[src/rtl/show_sequencer.sv]
// Show sequencer: IDLE -> INTRO ramp-up -> MUSIC -> OUTRO ramp-down, stepped by a prescaled tick.
// Optional macro SHOW_PAUSE_EN adds a PAUSE state toggled by start_btn while in MUSIC.
module show_sequencer #(
  parameter int TICK_DIV    = 50_000_000,
  parameter int MUSIC_TICKS = 60
) (
  input  logic       clk,
  input  logic       rst,
  input  logic       start_btn,
  input  logic       stop_btn,
  input  logic       music_done,
  output logic [1:0] light_lever,
  output logic       music_en,
  output logic [2:0] state,
  output logic       busy,
  output logic       show_done
);

  typedef enum logic [2:0] {
    ST_IDLE  = 3'd0,
    ST_INTRO = 3'd1,
    ST_MUSIC = 3'd2,
    ST_OUTRO = 3'd3,
    ST_PAUSE = 3'd4
  } state_t;

  localparam int            PW         = $clog2(TICK_DIV);
  localparam logic [PW-1:0] TICK_LAST  = PW'(TICK_DIV - 1);
  localparam logic [PW-1:0] PRESC_ZERO = PW'(0);
  localparam logic [PW-1:0] PRESC_ONE  = PW'(1);
  localparam logic [7:0]    MUSIC_LAST = 8'(MUSIC_TICKS);

  state_t        r_state;
  logic [1:0]    r_step;
  logic [PW-1:0] r_presc;
  logic [7:0]    r_mcnt;
  logic          r_start_q;
  logic          r_stop_q;
  logic [1:0]    r_lever;
  logic          r_music_en;
  logic          r_busy;
  logic          r_show_done;

  state_t        w_state_nx;
  logic [1:0]    w_step_nx;
  logic [1:0]    w_lever_nx;
  logic [PW-1:0] w_presc_nx;
  logic [7:0]    w_mcnt_nx;
  logic          w_freeze;
  logic          w_done_nx;
  logic          w_start_edge;
  logic          w_stop_edge;
  logic          w_tick;

  assign w_start_edge = start_btn & ~r_start_q;
  assign w_stop_edge  = stop_btn & ~r_stop_q;
  assign w_tick       = (r_presc == TICK_LAST);

  // Next state, step and music tick counter; stop beats start, music_done and tick share one exit
  always_comb begin
    w_state_nx = r_state;
    w_step_nx  = r_step;
    w_mcnt_nx  = r_mcnt;
    w_freeze   = 1'b0;
    w_done_nx  = 1'b0;
    case (r_state)
      ST_IDLE: begin
        if (w_start_edge) begin
          w_state_nx = ST_INTRO;
          w_step_nx  = 2'd0;
        end else begin
          w_state_nx = ST_IDLE;
        end
      end
      ST_INTRO: begin
        if (w_stop_edge) begin
          w_state_nx = ST_OUTRO;
          w_step_nx  = 2'd3;
        end else if (w_tick) begin
          if (r_step == 2'd3) begin
            w_state_nx = ST_MUSIC;
            w_mcnt_nx  = 8'd0;
          end else begin
            w_step_nx = r_step + 2'd1;
          end
        end else begin
          w_step_nx = r_step;
        end
      end
      ST_MUSIC: begin
        if (w_stop_edge || music_done) begin
          w_state_nx = ST_OUTRO;
          w_step_nx  = 2'd3;
`ifdef SHOW_PAUSE_EN
        end else if (w_start_edge) begin
          w_state_nx = ST_PAUSE;
          w_freeze   = 1'b1;
`endif
        end else if (w_tick) begin
          if ((r_mcnt + 8'd1) == MUSIC_LAST) begin
            w_state_nx = ST_OUTRO;
            w_step_nx  = 2'd3;
          end else begin
            w_mcnt_nx = r_mcnt + 8'd1;
          end
        end else begin
          w_mcnt_nx = r_mcnt;
        end
      end
`ifdef SHOW_PAUSE_EN
      ST_PAUSE: begin
        if (w_stop_edge) begin
          w_state_nx = ST_OUTRO;
          w_step_nx  = 2'd3;
        end else if (w_start_edge) begin
          w_state_nx = ST_MUSIC;
          w_freeze   = 1'b1;
        end else begin
          w_freeze = 1'b1;
        end
      end
`endif
      ST_OUTRO: begin
        if (w_tick) begin
          if (r_step == 2'd0) begin
            w_state_nx = ST_IDLE;
            w_done_nx  = 1'b1;
          end else begin
            w_step_nx = r_step - 2'd1;
          end
        end else begin
          w_step_nx = r_step;
        end
      end
      default: begin
        w_state_nx = ST_IDLE;
        w_step_nx  = 2'd0;
        w_mcnt_nx  = 8'd0;
      end
    endcase
  end

  // Brightness for the upcoming state, registered alongside it
  always_comb begin
    case (w_state_nx)
      ST_INTRO, ST_OUTRO: w_lever_nx = w_step_nx;
      ST_MUSIC, ST_PAUSE: w_lever_nx = 2'd3;
      default:            w_lever_nx = 2'd0;
    endcase
  end

  // Prescaler: held while paused (and across pause/resume), restarts on any state change
  always_comb begin
    if (w_freeze) begin
      w_presc_nx = r_presc;
    end else if ((w_state_nx != r_state) || w_tick) begin
      w_presc_nx = PRESC_ZERO;
    end else begin
      w_presc_nx = r_presc + PRESC_ONE;
    end
  end

  // State and output registers; edge history resets high so a held button is not an edge
  always_ff @(posedge clk or negedge rst) begin
    if (!rst) begin
      r_state     <= ST_IDLE;
      r_step      <= 2'd0;
      r_presc     <= PRESC_ZERO;
      r_mcnt      <= 8'd0;
      r_start_q   <= 1'b1;
      r_stop_q    <= 1'b1;
      r_lever     <= 2'd0;
      r_music_en  <= 1'b0;
      r_busy      <= 1'b0;
      r_show_done <= 1'b0;
    end else begin
      r_state     <= w_state_nx;
      r_step      <= w_step_nx;
      r_presc     <= w_presc_nx;
      r_mcnt      <= w_mcnt_nx;
      r_start_q   <= start_btn;
      r_stop_q    <= stop_btn;
      r_lever     <= w_lever_nx;
      r_music_en  <= (w_state_nx == ST_MUSIC);
      r_busy      <= (w_state_nx != ST_IDLE);
      r_show_done <= w_done_nx;
    end
  end

  assign light_lever = r_lever;
  assign music_en    = r_music_en;
  assign state       = r_state;
  assign busy        = r_busy;
  assign show_done   = r_show_done;

endmodule

[config.mk]
export PLATFORM = ihp-sg13g2
export DESIGN_NAME = show_sequencer
export DESIGN_NICKNAME = d
export VERILOG_FILES = /design/src/rtl/show_sequencer.sv
export SDC_FILE = /design/constraint.sdc
export NUM_CORES = 1
export LEC_CHECK = 0
export ABC_AREA = 0
export BUFFER_PORTS_ARGS = -buffer_cell sg13g2_buf_2
export CAP_MARGIN = 20
export CELL_PAD_IN_SITES_DETAIL_PLACEMENT = 0
export CELL_PAD_IN_SITES_GLOBAL_PLACEMENT = 1
export CORE_MARGIN = 30
export CORE_UTILIZATION = 30
export DETAILED_ROUTE_END_ITERATION = 10
export PLACE_DENSITY = 0.53
export SETUP_SLACK_MARGIN = 0.15
export SYNTH_ARGS = -nofsm -noshare
export SYNTH_HDL_FRONTEND = slang
export SYNTH_SLANG_ARGS = --single-unit
[constraint.sdc]
create_clock -name clk -period 1.9 [get_ports clk]
set_input_delay 0.095 -clock clk [delete_from_list [all_inputs] [get_ports clk]]
set_output_delay 0.095 -clock clk [all_outputs]
set_load 0.01 [all_outputs]
[ihp-sg13g2_excerpts/config.mk]
# Some lines of ihp-sg13g2/config.mk
# A value set with ?= is a default, which the design's own settings replace.
export DONT_USE_CELLS += \
sg13g2_lgcp_1 \
sg13g2_sighold \
sg13g2_slgcp_1 \
sg13g2_dfrbp_2
export IO_PLACER_V ?= Metal2
export IO_PLACER_H ?= Metal3
export CORE_MARGIN ?= 17.5
export PLACE_DENSITY ?= 0.65
export MIN_ROUTING_LAYER    ?= Metal2
export MAX_ROUTING_LAYER    ?= Metal5
[ihp-sg13g2_excerpts/tech.lef]
# Some lines of ihp-sg13g2/lef/sg13g2_tech.lef
LAYER Metal2
  TYPE ROUTING ;
  DIRECTION VERTICAL ;
  PITCH 0.48 ;
  WIDTH 0.20 ;
END Metal2
LAYER Metal3
  TYPE ROUTING ;
  DIRECTION HORIZONTAL ;
  PITCH 0.42 ;
  WIDTH 0.20 ;
END Metal3
LAYER Metal4
  TYPE ROUTING ;
  DIRECTION VERTICAL ;
  PITCH 0.48 ;
  WIDTH 0.20 ;
END Metal4
LAYER Metal5
  TYPE ROUTING ;
  DIRECTION HORIZONTAL ;
  PITCH 0.42 ;
  WIDTH 0.20 ;
END Metal5
# Some lines of ihp-sg13g2/lef/sg13g2_stdcell.lef
SITE CoreSite
  CLASS CORE ;
  SIZE 0.48 BY 3.78 ;
END CoreSite
[ihp-sg13g2_excerpts/setRC.tcl]
# Some lines of ihp-sg13g2/setRC.tcl
# Resistance in kohm and capacitance in pF, per um of wire. Final timing uses extracted values instead.
set_layer_rc -layer Metal2 -resistance 2.53519E-03 -capacitance 1.69121E-04
set_layer_rc -layer Metal3 -resistance 1.54329E-03 -capacitance 1.82832E-04
set_layer_rc -layer Metal4 -resistance 6.31424E-04 -capacitance 1.66454E-04
set_layer_rc -layer Metal5 -resistance 6.84051E-04 -capacitance 8.57431E-05
set_wire_rc -signal -resistance 2.07259E-03 -capacitance 1.73072E-04
set_wire_rc -clock -resistance 2.48603E-03 -capacitance 1.44812E-04
[ihp-sg13g2_excerpts/cells.lib]
/* Parts of the Liberty data used for synthesis and timing (excerpt, values as in the source).
   Cells: for some kinds of gate, the type with the most instances after synthesis of the first run.
   It also covers part of the worst setup path after layout of the first run. Delay tables are given
   for some arcs of that path. Further tables are examples, with their first few index points only.
   Other cells, attributes and tables are omitted. */
/* ihp-sg13g2/lib/sg13g2_stdcell_typ_1p20V_25C.lib */
library (sg13g2_stdcell_typ_1p20V_25C) {
  delay_model : table_lookup;
  capacitive_load_unit (1,pf);
  leakage_power_unit : "1pW";
  time_unit : "1ns";
  voltage_unit : "1V";
  input_threshold_pct_fall : 50;
  input_threshold_pct_rise : 50;
  nom_temperature : 25;
  nom_voltage : 1.2;
  output_threshold_pct_fall : 50;
  output_threshold_pct_rise : 50;
  slew_lower_threshold_pct_fall : 20;
  slew_lower_threshold_pct_rise : 20;
  slew_upper_threshold_pct_fall : 80;
  slew_upper_threshold_pct_rise : 80;
  operating_conditions (sg13g2_stdcell_typ_1p20V_25C) {
    process : 1;
    temperature : 25;
    voltage : 1.2;
  }
  lu_table_template (TIMING_DELAY_7x7ds1) {
    variable_1 : input_net_transition;
    variable_2 : total_output_net_capacitance;
  }
  power_lut_template (passive_POWER_7x1ds1) {
    variable_1 : input_transition_time;
  }
  cell (sg13g2_buf_1) {
    area : 7.2576;
    pin (X) {
      direction : "output";
      function : "A";
      timing () {
        related_pin : "A";
        timing_sense : positive_unate;
        timing_type : combinational;
        cell_rise (TIMING_DELAY_7x7ds1) {
          index_1 ("0.0186, 0.0966, 0.174, 0.3294, 0.6408, 1.263, 2.5074");
          index_2 ("0.001, 0.0234, 0.039, 0.0648, 0.108, 0.18, 0.3");
          values ( \
            "0.0497009, 0.115315, 0.158891, 0.230819, 0.350969, 0.551218, 0.884669", \
            "0.0829743, 0.149228, 0.192875, 0.26469, 0.385024, 0.585176, 0.91895", \
            "0.103788, 0.170779, 0.214343, 0.286279, 0.406452, 0.606907, 0.940268", \
            "0.132908, 0.202704, 0.246186, 0.317797, 0.437829, 0.63809, 0.971759", \
            "0.172056, 0.249008, 0.292117, 0.363637, 0.483223, 0.683356, 1.01661", \
            "0.224761, 0.315172, 0.358203, 0.429152, 0.5489, 0.747993, 1.08054", \
            "0.295565, 0.406667, 0.45348, 0.525325, 0.64542, 0.845755, 1.1786" \
          );
        }
      }
    }
    pin (A) {
      direction : "input";
      capacitance : 0.00226339;
    }
  }
  cell (sg13g2_dfrbpq_1) {
    area : 48.9888;
    cell_leakage_power : 510.516;
    pin (Q) {
      direction : "output";
      function : "IQ";
      timing () {
        related_pin : "CLK";
        timing_sense : non_unate;
        timing_type : rising_edge;
        cell_rise (TIMING_DELAY_7x7ds1) {
          index_1 ("0.0186, 0.0966, 0.174, 0.3294, 0.6408, 1.263, 2.5074");
          index_2 ("0.001, 0.0234, 0.039, 0.0648, 0.108, 0.18, 0.3");
          values ( \
            "0.156312, 0.221556, 0.264872, 0.336742, 0.456284, 0.655461, 0.98727", \
            "0.193883, 0.259702, 0.303134, 0.374646, 0.494267, 0.693571, 1.02603", \
            "0.219552, 0.28525, 0.328671, 0.400172, 0.519756, 0.718981, 1.05283", \
            "0.258003, 0.323679, 0.367198, 0.438686, 0.558207, 0.75734, 1.0894", \
            "0.313349, 0.378983, 0.422406, 0.494019, 0.613563, 0.812697, 1.14462", \
            "0.389671, 0.455303, 0.498808, 0.570266, 0.689911, 0.889149, 1.22102", \
            "0.492522, 0.55849, 0.601935, 0.673454, 0.793027, 0.992345, 1.32417" \
          );
        }
      }
    }
    pin (CLK) {
      direction : "input";
      capacitance : 0.00276968;
      internal_power () {
        rise_power (passive_POWER_7x1ds1) {
          index_1 ("0.0186, 0.0966, 0.174");
          values ( \
            "0.0110468, 0.0106605, 0.0106869" \
          );
        }
      }
    }
    pin (D) {
      direction : "input";
      capacitance : 0.00141962;
    }
    pin (RESET_B) {
      direction : "input";
      capacitance : 0.00508666;
    }
    ff (IQ,IQN) {
      clear : "RESET_B'";
      clocked_on : "CLK";
      next_state : "D";
    }
  }
  cell (sg13g2_inv_1) {
    area : 5.4432;
    cell_leakage_power : 63.0032;
    pin (Y) {
      direction : "output";
      function : "!(A)";
    }
    pin (A) {
      direction : "input";
      capacitance : 0.00286745;
    }
  }
  cell (sg13g2_nand2_1) {
    area : 7.2576;
    cell_leakage_power : 81.2456;
    pin (Y) {
      direction : "output";
      function : "!(A*B)";
    }
    pin (A) {
      direction : "input";
      capacitance : 0.00288593;
    }
    pin (B) {
      direction : "input";
      capacitance : 0.00297812;
    }
  }
  cell (sg13g2_nor2_1) {
    area : 7.2576;
    cell_leakage_power : 82.9235;
    pin (Y) {
      direction : "output";
      function : "!(A+B)";
    }
    pin (A) {
      direction : "input";
      capacitance : 0.00304068;
    }
    pin (B) {
      direction : "input";
      capacitance : 0.00291906;
    }
  }
  cell (sg13g2_nor4_1) {
    area : 10.8864;
    pin (Y) {
      direction : "output";
      function : "!(A+B+C+D)";
      timing () {
        related_pin : "C";
        timing_sense : negative_unate;
        timing_type : combinational;
        cell_rise (TIMING_DELAY_7x7ds1) {
          index_1 ("0.0186, 0.0966, 0.174, 0.3294, 0.6408, 1.263, 2.5074");
          index_2 ("0.001, 0.0234, 0.039, 0.0648, 0.108, 0.18, 0.3");
          values ( \
            "0.0976314, 0.364548, 0.54786, 0.850522, 1.35733, 2.20188, 3.60953", \
            "0.121566, 0.390387, 0.574334, 0.877756, 1.38513, 2.22972, 3.63807", \
            "0.138547, 0.414868, 0.598958, 0.902999, 1.41077, 2.25563, 3.66303", \
            "0.163263, 0.464243, 0.65016, 0.954189, 1.46602, 2.3075, 3.71508", \
            "0.196513, 0.553397, 0.750414, 1.06015, 1.56927, 2.41505, 3.82401", \
            "0.248166, 0.692321, 0.918785, 1.25439, 1.78005, 2.62844, 4.03674", \
            "0.331906, 0.897811, 1.17703, 1.5711, 2.1554, 3.04668, 4.46944" \
          );
        }
      }
    }
    pin (A) {
      direction : "input";
      capacitance : 0.00298675;
    }
    pin (B) {
      direction : "input";
      capacitance : 0.003003;
    }
    pin (C) {
      direction : "input";
      capacitance : 0.00297233;
    }
    pin (D) {
      direction : "input";
      capacitance : 0.00283259;
    }
  }
  cell (sg13g2_o21ai_1) {
    area : 9.072;
    cell_leakage_power : 126.64;
    pin (Y) {
      direction : "output";
      function : "!((A1+A2)*B1)";
    }
    pin (A1) {
      direction : "input";
      capacitance : 0.00337155;
    }
    pin (A2) {
      direction : "input";
      capacitance : 0.0033406;
    }
    pin (B1) {
      direction : "input";
      capacitance : 0.00320963;
    }
  }
}
======== Cells and area after synthesis of the first run, for the excerpt's cell types ========
cells by type
  cell type         number  area (um2)
  dfrbpq_1          45      2204.5
  nor2_1            39      283.0
  o21ai_1           22      199.6
  nand2_1           19      137.9
  inv_1             15      81.6
  buf_1             8       58.1
  nor4_1            3       32.7
  other types (20)  107     1202.8
  total             258     4200.2

======== Worst setup path after layout of the first run, arc by arc ========
Extracted parasitics: loads include the wires, and delays are computed at the effective capacitance, not at the whole load.
start of the path
  path kind ............................... register to register
  clock arrival at the launching flip-flop .. 0.2276 ns
arcs
  cell type  pins      edges         input wire delay (ns)  input transition (ns)  load (pF)  arc delay (ns)  output arrival (ns)
  dfrbpq_1   CLK to Q  rise to rise  0.0000                 0.0420                 0.0160     0.2112          0.4388
  nand4_1    C to Y    rise to fall  0.0003                 0.0730                 0.0092     0.1634          0.6025
  nor4_1     C to Y    fall to rise  0.0001                 0.1361                 0.0138     0.2860          0.8886
  and4_1     D to X    rise to rise  0.0001                 0.2836                 0.0165     0.2697          1.1584
  buf_1      A to X    rise to rise  0.0002                 0.0919                 0.0299     0.1649          1.3236
  nand3_1    B to Y    rise to fall  0.0006                 0.1277                 0.0095     0.1432          1.4674
  a21oi_1    A1 to Y   fall to rise  0.0001                 0.1163                 0.0115     0.1429          1.6103
  a21oi_1    B1 to Y   rise to fall  0.0001                 0.1257                 0.0024     0.0538          1.6641
at the end point
  arrival ................................. 1.6642 ns
  data required time ...................... 2.0140 ns
  path slack .............................. 0.3498 ns

==> out/qor.txt, run 1 <==
max-fanout violation count -> 0
max_cap viols -> 0
utilization after layout -> 32.6%
Placement Cell Area -> 0.00431 sq mm
Die Y -> 178 microns
largest net degree at the start of global routing -> 9
via count -> 1775
area share of the largest cell type after synthesis -> 52.5%
die area -> 0.0318 sq mm
leak pwr -> 593 nW
Tap Cells -> 0
clock tree root buffer cell -> buf_4
I/O Pins -> 13
RSZ-0062 raised after global routing -> no
Critical Path Max Stage Delay -> 0.29 ns
CP endpoint kind -> register
Avg Cell Area, Syn -> 16.3 sq um
number of synthesized register bits -> 45
Worst EP arrival -> 1.66 ns
endpoints failing hold -> 0
Starting Density -> 30.4%
top post-synthesis cells by area -> dfrbpq_1 52%, nor2_1 6.7%, o21ai_1 4.8%
final instance area -> 0.00451 sq mm
CTS Buf Count -> 9
Worst setup SP type -> register
fill count -> 929
Tmin final -> 1.55 ns
Final ANT Viol Nets -> 0
outcome -> complete, no violations
commonest non-fill, non-tap cell in the layout -> dfrbpq_1
final setup fails -> 0
actual slew at the worst max-slew pin -> 0.444 ns
critical path's top delay family -> simple AND/OR/NAND/NOR gates
Clock transition at path regs -> 0.05 ns
Slew headroom -> 82.3%
# rows -> 31
worst skew pair latency -> 0.23 ns
fmax -> 645 MHz
CP max FO -> 6
Synthesized Nets -> 263
First-pass DRT Iterations -> 4
power density over the cells -> 449 mW/mm^2
Post-DP HPWL -> 4.99 mm
Netlist cell types -> 27
drt initial violations -> 60
vias in the first global route -> 1752
CP required -> 2.01 ns
Post-Route Setup TNS -> 0 ns
Slowest-stage cell, CP -> nor4_1
share of cells above drive strength 1 -> 7.59%
Worst VDD drop -> 0.00581 V
most frequent cells in the layout -> 45 x dfrbpq_1, 39 x nor2_1, 22 x o21ai_1
# diodes -> 0
die width -> 178 microns
DR vias/cell -> 6.12
Area Growth Syn to Fin -> 7.47%
Cells after Synth -> 258
worst hold slack -> 0.0371 ns
H-tree depth -> 3
Buf/Inv on CP -> 1
most used cell, CP -> a21oi_1
Synth Cell Area -> 0.00420 sq mm
final WL -> 6.69 mm
Worst Hold Class -> in2async
initial antenna violation count -> 0
CTS tree -> done
yosys synthesis warning count -> 1
first-pass GRT wire length -> 10.9 mm
DR WL/cell -> 23.1 microns
final net count -> 294
CTS Buffer Depth -> 2
final setup skew -> 0.00705 ns
crit path kind -> reg2reg
port bufs -> 11
CORE AREA -> 0.0138 sq mm
overflow left after global routing -> 0
sequential share of the synthesized area -> 52.5%
gr usage total -> 3.06%
Tcrit/Tclk final -> 81.6%
final slew viol count -> 0
drc violations -> 0
routability cong. -> 0.473
clk sinks -> 45
dominant cell type by area after synthesis -> dfrbpq_1
critical path, cell by cell -> nand4_1 -> nor4_1 -> and4_1 -> buf_1 -> nand3_1 -> a21oi_1 -> a21oi_1
-- what timing repair did --
item / in CTS / in global routing
hold buffers: 2 / 0
setup buffers: 0 / 3
setup endpoints to repair: 0 / 11
gates resized for setup: 0 / 0
hold endpoints to repair: 2 / 0
-- worst paths after layout --
kind | endpoint | startpoint | slack (ns) | cells past startpoint
worst max-delay path | light_lever[0]$_DFF_PN0_ | r_presc[14]$_DFF_PN0_ | 0.35 | 7
worst min-delay path | r_mcnt[3]$_DFFE_PN0P_ | rst | 0.04 | 1
worst max register to register | light_lever[0]$_DFF_PN0_ | r_presc[14]$_DFF_PN0_ | 0.35 | 7
worst min register to register | r_mcnt[7]$_DFFE_PN0P_ | r_mcnt[7]$_DFFE_PN0P_ | 0.30 | 1
max in group asynchronous | r_mcnt[7]$_DFFE_PN0P_ | rst | 1.33 | 3
min in group clk | r_mcnt[5]$_DFFE_PN0P_ | music_done | 0.20 | 5
-- power by group --
part           internal (mW)  switching, mW  total, mW
Sequential              1.39         0.0573       1.45
Clock                  0.179          0.213      0.392
Combinational         0.0842         0.0982      0.182
-- flip-flops by register name, summed over array words and instances (netlist names) --
register / cells
r_presc: 26
r_mcnt: 8
light_lever: 2
r_step: 2
state: 2
busy: 1
music_en: 1
r_start_q: 1
r_stop_q: 1
show_done: 1
-- metal layers --
| layer | vias up | GRT usage (%) | wire [microns] |
|---|---|---|---|
| Metal2 | 790 | 7.45 | 3700 |
| Metal3 | 22 | 5.06 | 2900 |
| Metal4 | 0 | 0 | 94 |
| Metal1 | 963 | - | - |
| Metal5 | - | 0 | 0 |
-- cell families (layout without fill, tap and decap cells) --
| logic type | count (synthesis) | in the layout | share of synthesized area (%) |
|---|---|---|---|
| compound gates | 41 | 41 | 9.20 |
| xor+xnor | 24 | 24 | 8.29 |
| buf+inv | 25 | 57 | 4.10 |
| flops | 45 | 45 | 52.5 |
| mux | 1 | 1 | 0.432 |
| other cells | 1 | 1 | 0.173 |
| simple gates | 121 | 121 | 25.3 |
-- cells in the mapped netlist --
master / number
a21o_1: 2
a21oi_1: 13
a22oi_1: 4
and2_1: 8
and4_1: 5
buf_1: 8
buf_2: 1
buf_8: 1
dfrbpq_1: 45
inv_1: 15
mux2_1: 1
nand2_1: 19
nand2b_1: 7
nand3_1: 14
nand3b_1: 2
nand4_1: 9
nor2_1: 39
nor2b_1: 1
nor3_1: 6
nor3_2: 1
nor4_1: 3
o21ai_1: 22
or2_1: 5
or3_1: 2
tielo: 1
xnor2_1: 11
xor2_1: 13
-- area by class of cell --
| type | count | area (sq um) | area share [%] |
|---|---|---|---|
| sequential | 45 | 2200 | 48.8 |
| clock inverter | 3 | 16.3 | 0.362 |
| tie | 1 | 7.26 | 0.161 |
| clock buffer | 9 | 131 | 2.89 |
| inverter | 15 | 81.6 | 1.81 |
| timing repair buffer | 30 | 258 | 5.71 |
| multi-input combinational | 187 | 1820 | 40.2 |
-- stage by stage --
step	std cells	setup slack [ns]	total power [mW]
floorplan	258	0.465	1.58
global placement	273	0.277	1.65
detailed placement	273	0.244	1.65
CTS	287	0.237	2.05
global route	290	0.155	2.12
finish	290	0.350	2.03
(Power assumes the default switching activity.)
==> inputs of run 2 (changes only) <==
Clock period 1.9 ns to 1.5 ns, I/O delays scaled along.
==> run 2 against run 1 <==
Critical path depth increased by 1; non-clock buffer count grew 24; clock power grew 38%; clock skew grew 0.0028 ns; fmax is 15% higher; power rose by 32%; combinational power is 57% higher; cell area is 7.7% higher; register-to-register slack worse by 0.20 ns; sequential power rose by 27%; setup slack lost 0.20 ns; largest cell class unchanged.
==> out/qor.txt, run 2 (synthesized netlist as in run 1, its figures left out) <==
outcome -> complete, no violations
RSZ-0062 raised after global routing -> yes
Post-Route Setup TNS -> 0 ns
Area Growth Syn to Fin -> 15.7%
die area -> 0.0318 sq mm
Worst EP arrival -> 1.47 ns
CTS Buf Count -> 9
Slowest-stage cell, CP -> o21ai_1
CTS Buffer Depth -> 2
initial antenna violation count -> 0
r2r setup slk -> 0.15 ns
I/O Pins -> 13
Tot Pwr -> 2.67 mW
Worst Hold Class -> in2async
reg2reg end -> state[1]$_DFF_PN0_
Buf/Inv on CP -> 3
Placement Cell Area -> 0.00445 sq mm
max_cap viols -> 0
Reg2Reg Depth -> 8
drt initial violations -> 85
final net count -> 318
Top Registers -> r_presc (26), r_mcnt (8)
CP max FO -> 3
max-fanout violation count -> 0
setup ws final -> 0.153 ns
# rows -> 31
vias in the first global route -> 1952
Critical Path Max Stage Delay -> 0.23 ns
max reg flops -> 26
Clock transition at path regs -> 0.05 ns
utilization after layout -> 35.1%
Tcrit/Tclk final -> 89.8%
power density over the cells -> 549 mW/mm^2
fill count -> 910
Die Y -> 178 microns
DR vias/cell -> 5.81
first-pass GRT wire length -> 11.8 mm
H-tree depth -> 3
crit path kind -> reg2reg
final WL -> 7.26 mm
Tmin final -> 1.35 ns
Worst setup SP type -> register
Placement Setup Slack -> 0.0576 ns
final instance area -> 0.00486 sq mm
largest net degree at the start of global routing -> 9
CP required -> 1.62 ns
CORE AREA -> 0.0138 sq mm
routability cong. -> 0.476
die width -> 178 microns
Worst VDD drop -> 0.00270 V
endpoints failing hold -> 0
overflow left after global routing -> 0
most used cell, CP -> nand4_1
drc violations -> 0
share of cells above drive strength 1 -> 15.7%
fmax -> 742 MHz
Post-DP HPWL -> 5.27 mm
Starting Density -> 30.4%
clk sinks -> 45
final setup skew -> 0.00981 ns
critical path, cell by cell -> nand4_1 -> nor4_1 -> buf_2 -> nand4_1 -> o21ai_1 -> nand2_1 -> buf_1 -> inv_1
gr usage total -> 3.26%
worst r2r src -> r_presc[15]$_DFF_PN0_
commonest non-fill, non-tap cell in the layout -> dfrbpq_1
leak pwr -> 578 nW
clock tree root buffer cell -> buf_4
critical path's top delay family -> simple AND/OR/NAND/NOR gates
# diodes -> 0
via count -> 1847
DR WL/cell -> 22.8 microns
CTS tree -> done
final setup fails -> 0
actual slew at the worst max-slew pin -> 0.256 ns
worst skew pair latency -> 0.23 ns
most frequent cells in the layout -> 37 x dfrbpq_1, 36 x buf_1, 34 x nor2_1
First-pass DRT Iterations -> 4
port bufs -> 11
Tap Cells -> 0
Final ANT Viol Nets -> 0
final slew viol count -> 0
CP endpoint kind -> register
Slew headroom -> 89.8%
Biggest register -> r_presc
## run 2: cell types whose count changed in the layout (fill, tap and decap cells not counted), sizes merged
cell | previous run | this run
buf | 37 | 65
## run 2: timing repair
item | in CTS | in global routing
hold buffers | 2 | 0
setup buffers | 4 | 11
cloned | 0 | 0
pin swaps | 7 | 20
hold endpoints to repair | 2 | 0
endpoints found under the setup margin | 28 | 35
resized for setup | 7 | 15
## run 2: worst max-delay path by stage
| stage | startpoint | to | slack, ns | cells after the start |
|---|---|---|---|---|
| finish | r_presc[15]$_DFF_PN0_ | state[1]$_DFF_PN0_ | 0.15 | 8 |
| global route | r_presc[15]$_DFF_PN0_ | light_lever[1]$_DFF_PN0_ | 0.03 | 8 |
| CTS | r_presc[14]$_DFF_PN0_ | light_lever[1]$_DFF_PN0_ | 0.14 | 8 |
| detailed placement | r_presc[13]$_DFF_PN0_ | light_lever[1]$_DFF_PN0_ | 0.06 | 8 |
| global placement | r_presc[13]$_DFF_PN0_ | light_lever[0]$_DFF_PN0_ | 0.04 | 8 |
| floorplan | r_presc[2]$_DFF_PN0_ | r_presc[22]$_DFF_PN0_ | 0.14 | 7 |
## run 2: through the flow
| stage | std cells | hold WS [ns] |
|---|---|---|
| finish | 318 | 0.0977 |
| global route | 318 | 0.103 |
| CTS | 307 | 0.104 |
| detailed placement | 285 | 0.195 |
| global placement | 285 | 0.193 |
| floorplan | 258 | 0.126 |
## run 2: layout make-up
class	instances	area, sq um	area share [%]
tie	1	7.26	0.149
clock buffer	13	160	3.28
sequential	45	2220	45.7
clock inverter	3	16.3	0.336
multi-input combinational	187	1870	38.5
inverter	15	81.6	1.68
timing repair buffer	54	506	10.4
## run 2: metal layers
| metal | GRT usage, % | wire length (microns) |
|---|---|---|
| Metal2 | 7.69 | 3970 |
| Metal3 | 5.58 | 3230 |
| Metal4 | 0 | 62 |
| Metal5 | 0 | 0 |
## run 2: power by group
part           internal [mW]  switching [mW]  total (mW)
Clock                  0.257           0.283       0.541
Sequential              1.78          0.0668        1.84
Combinational          0.138           0.147       0.286
Total                   2.17           0.497        2.67
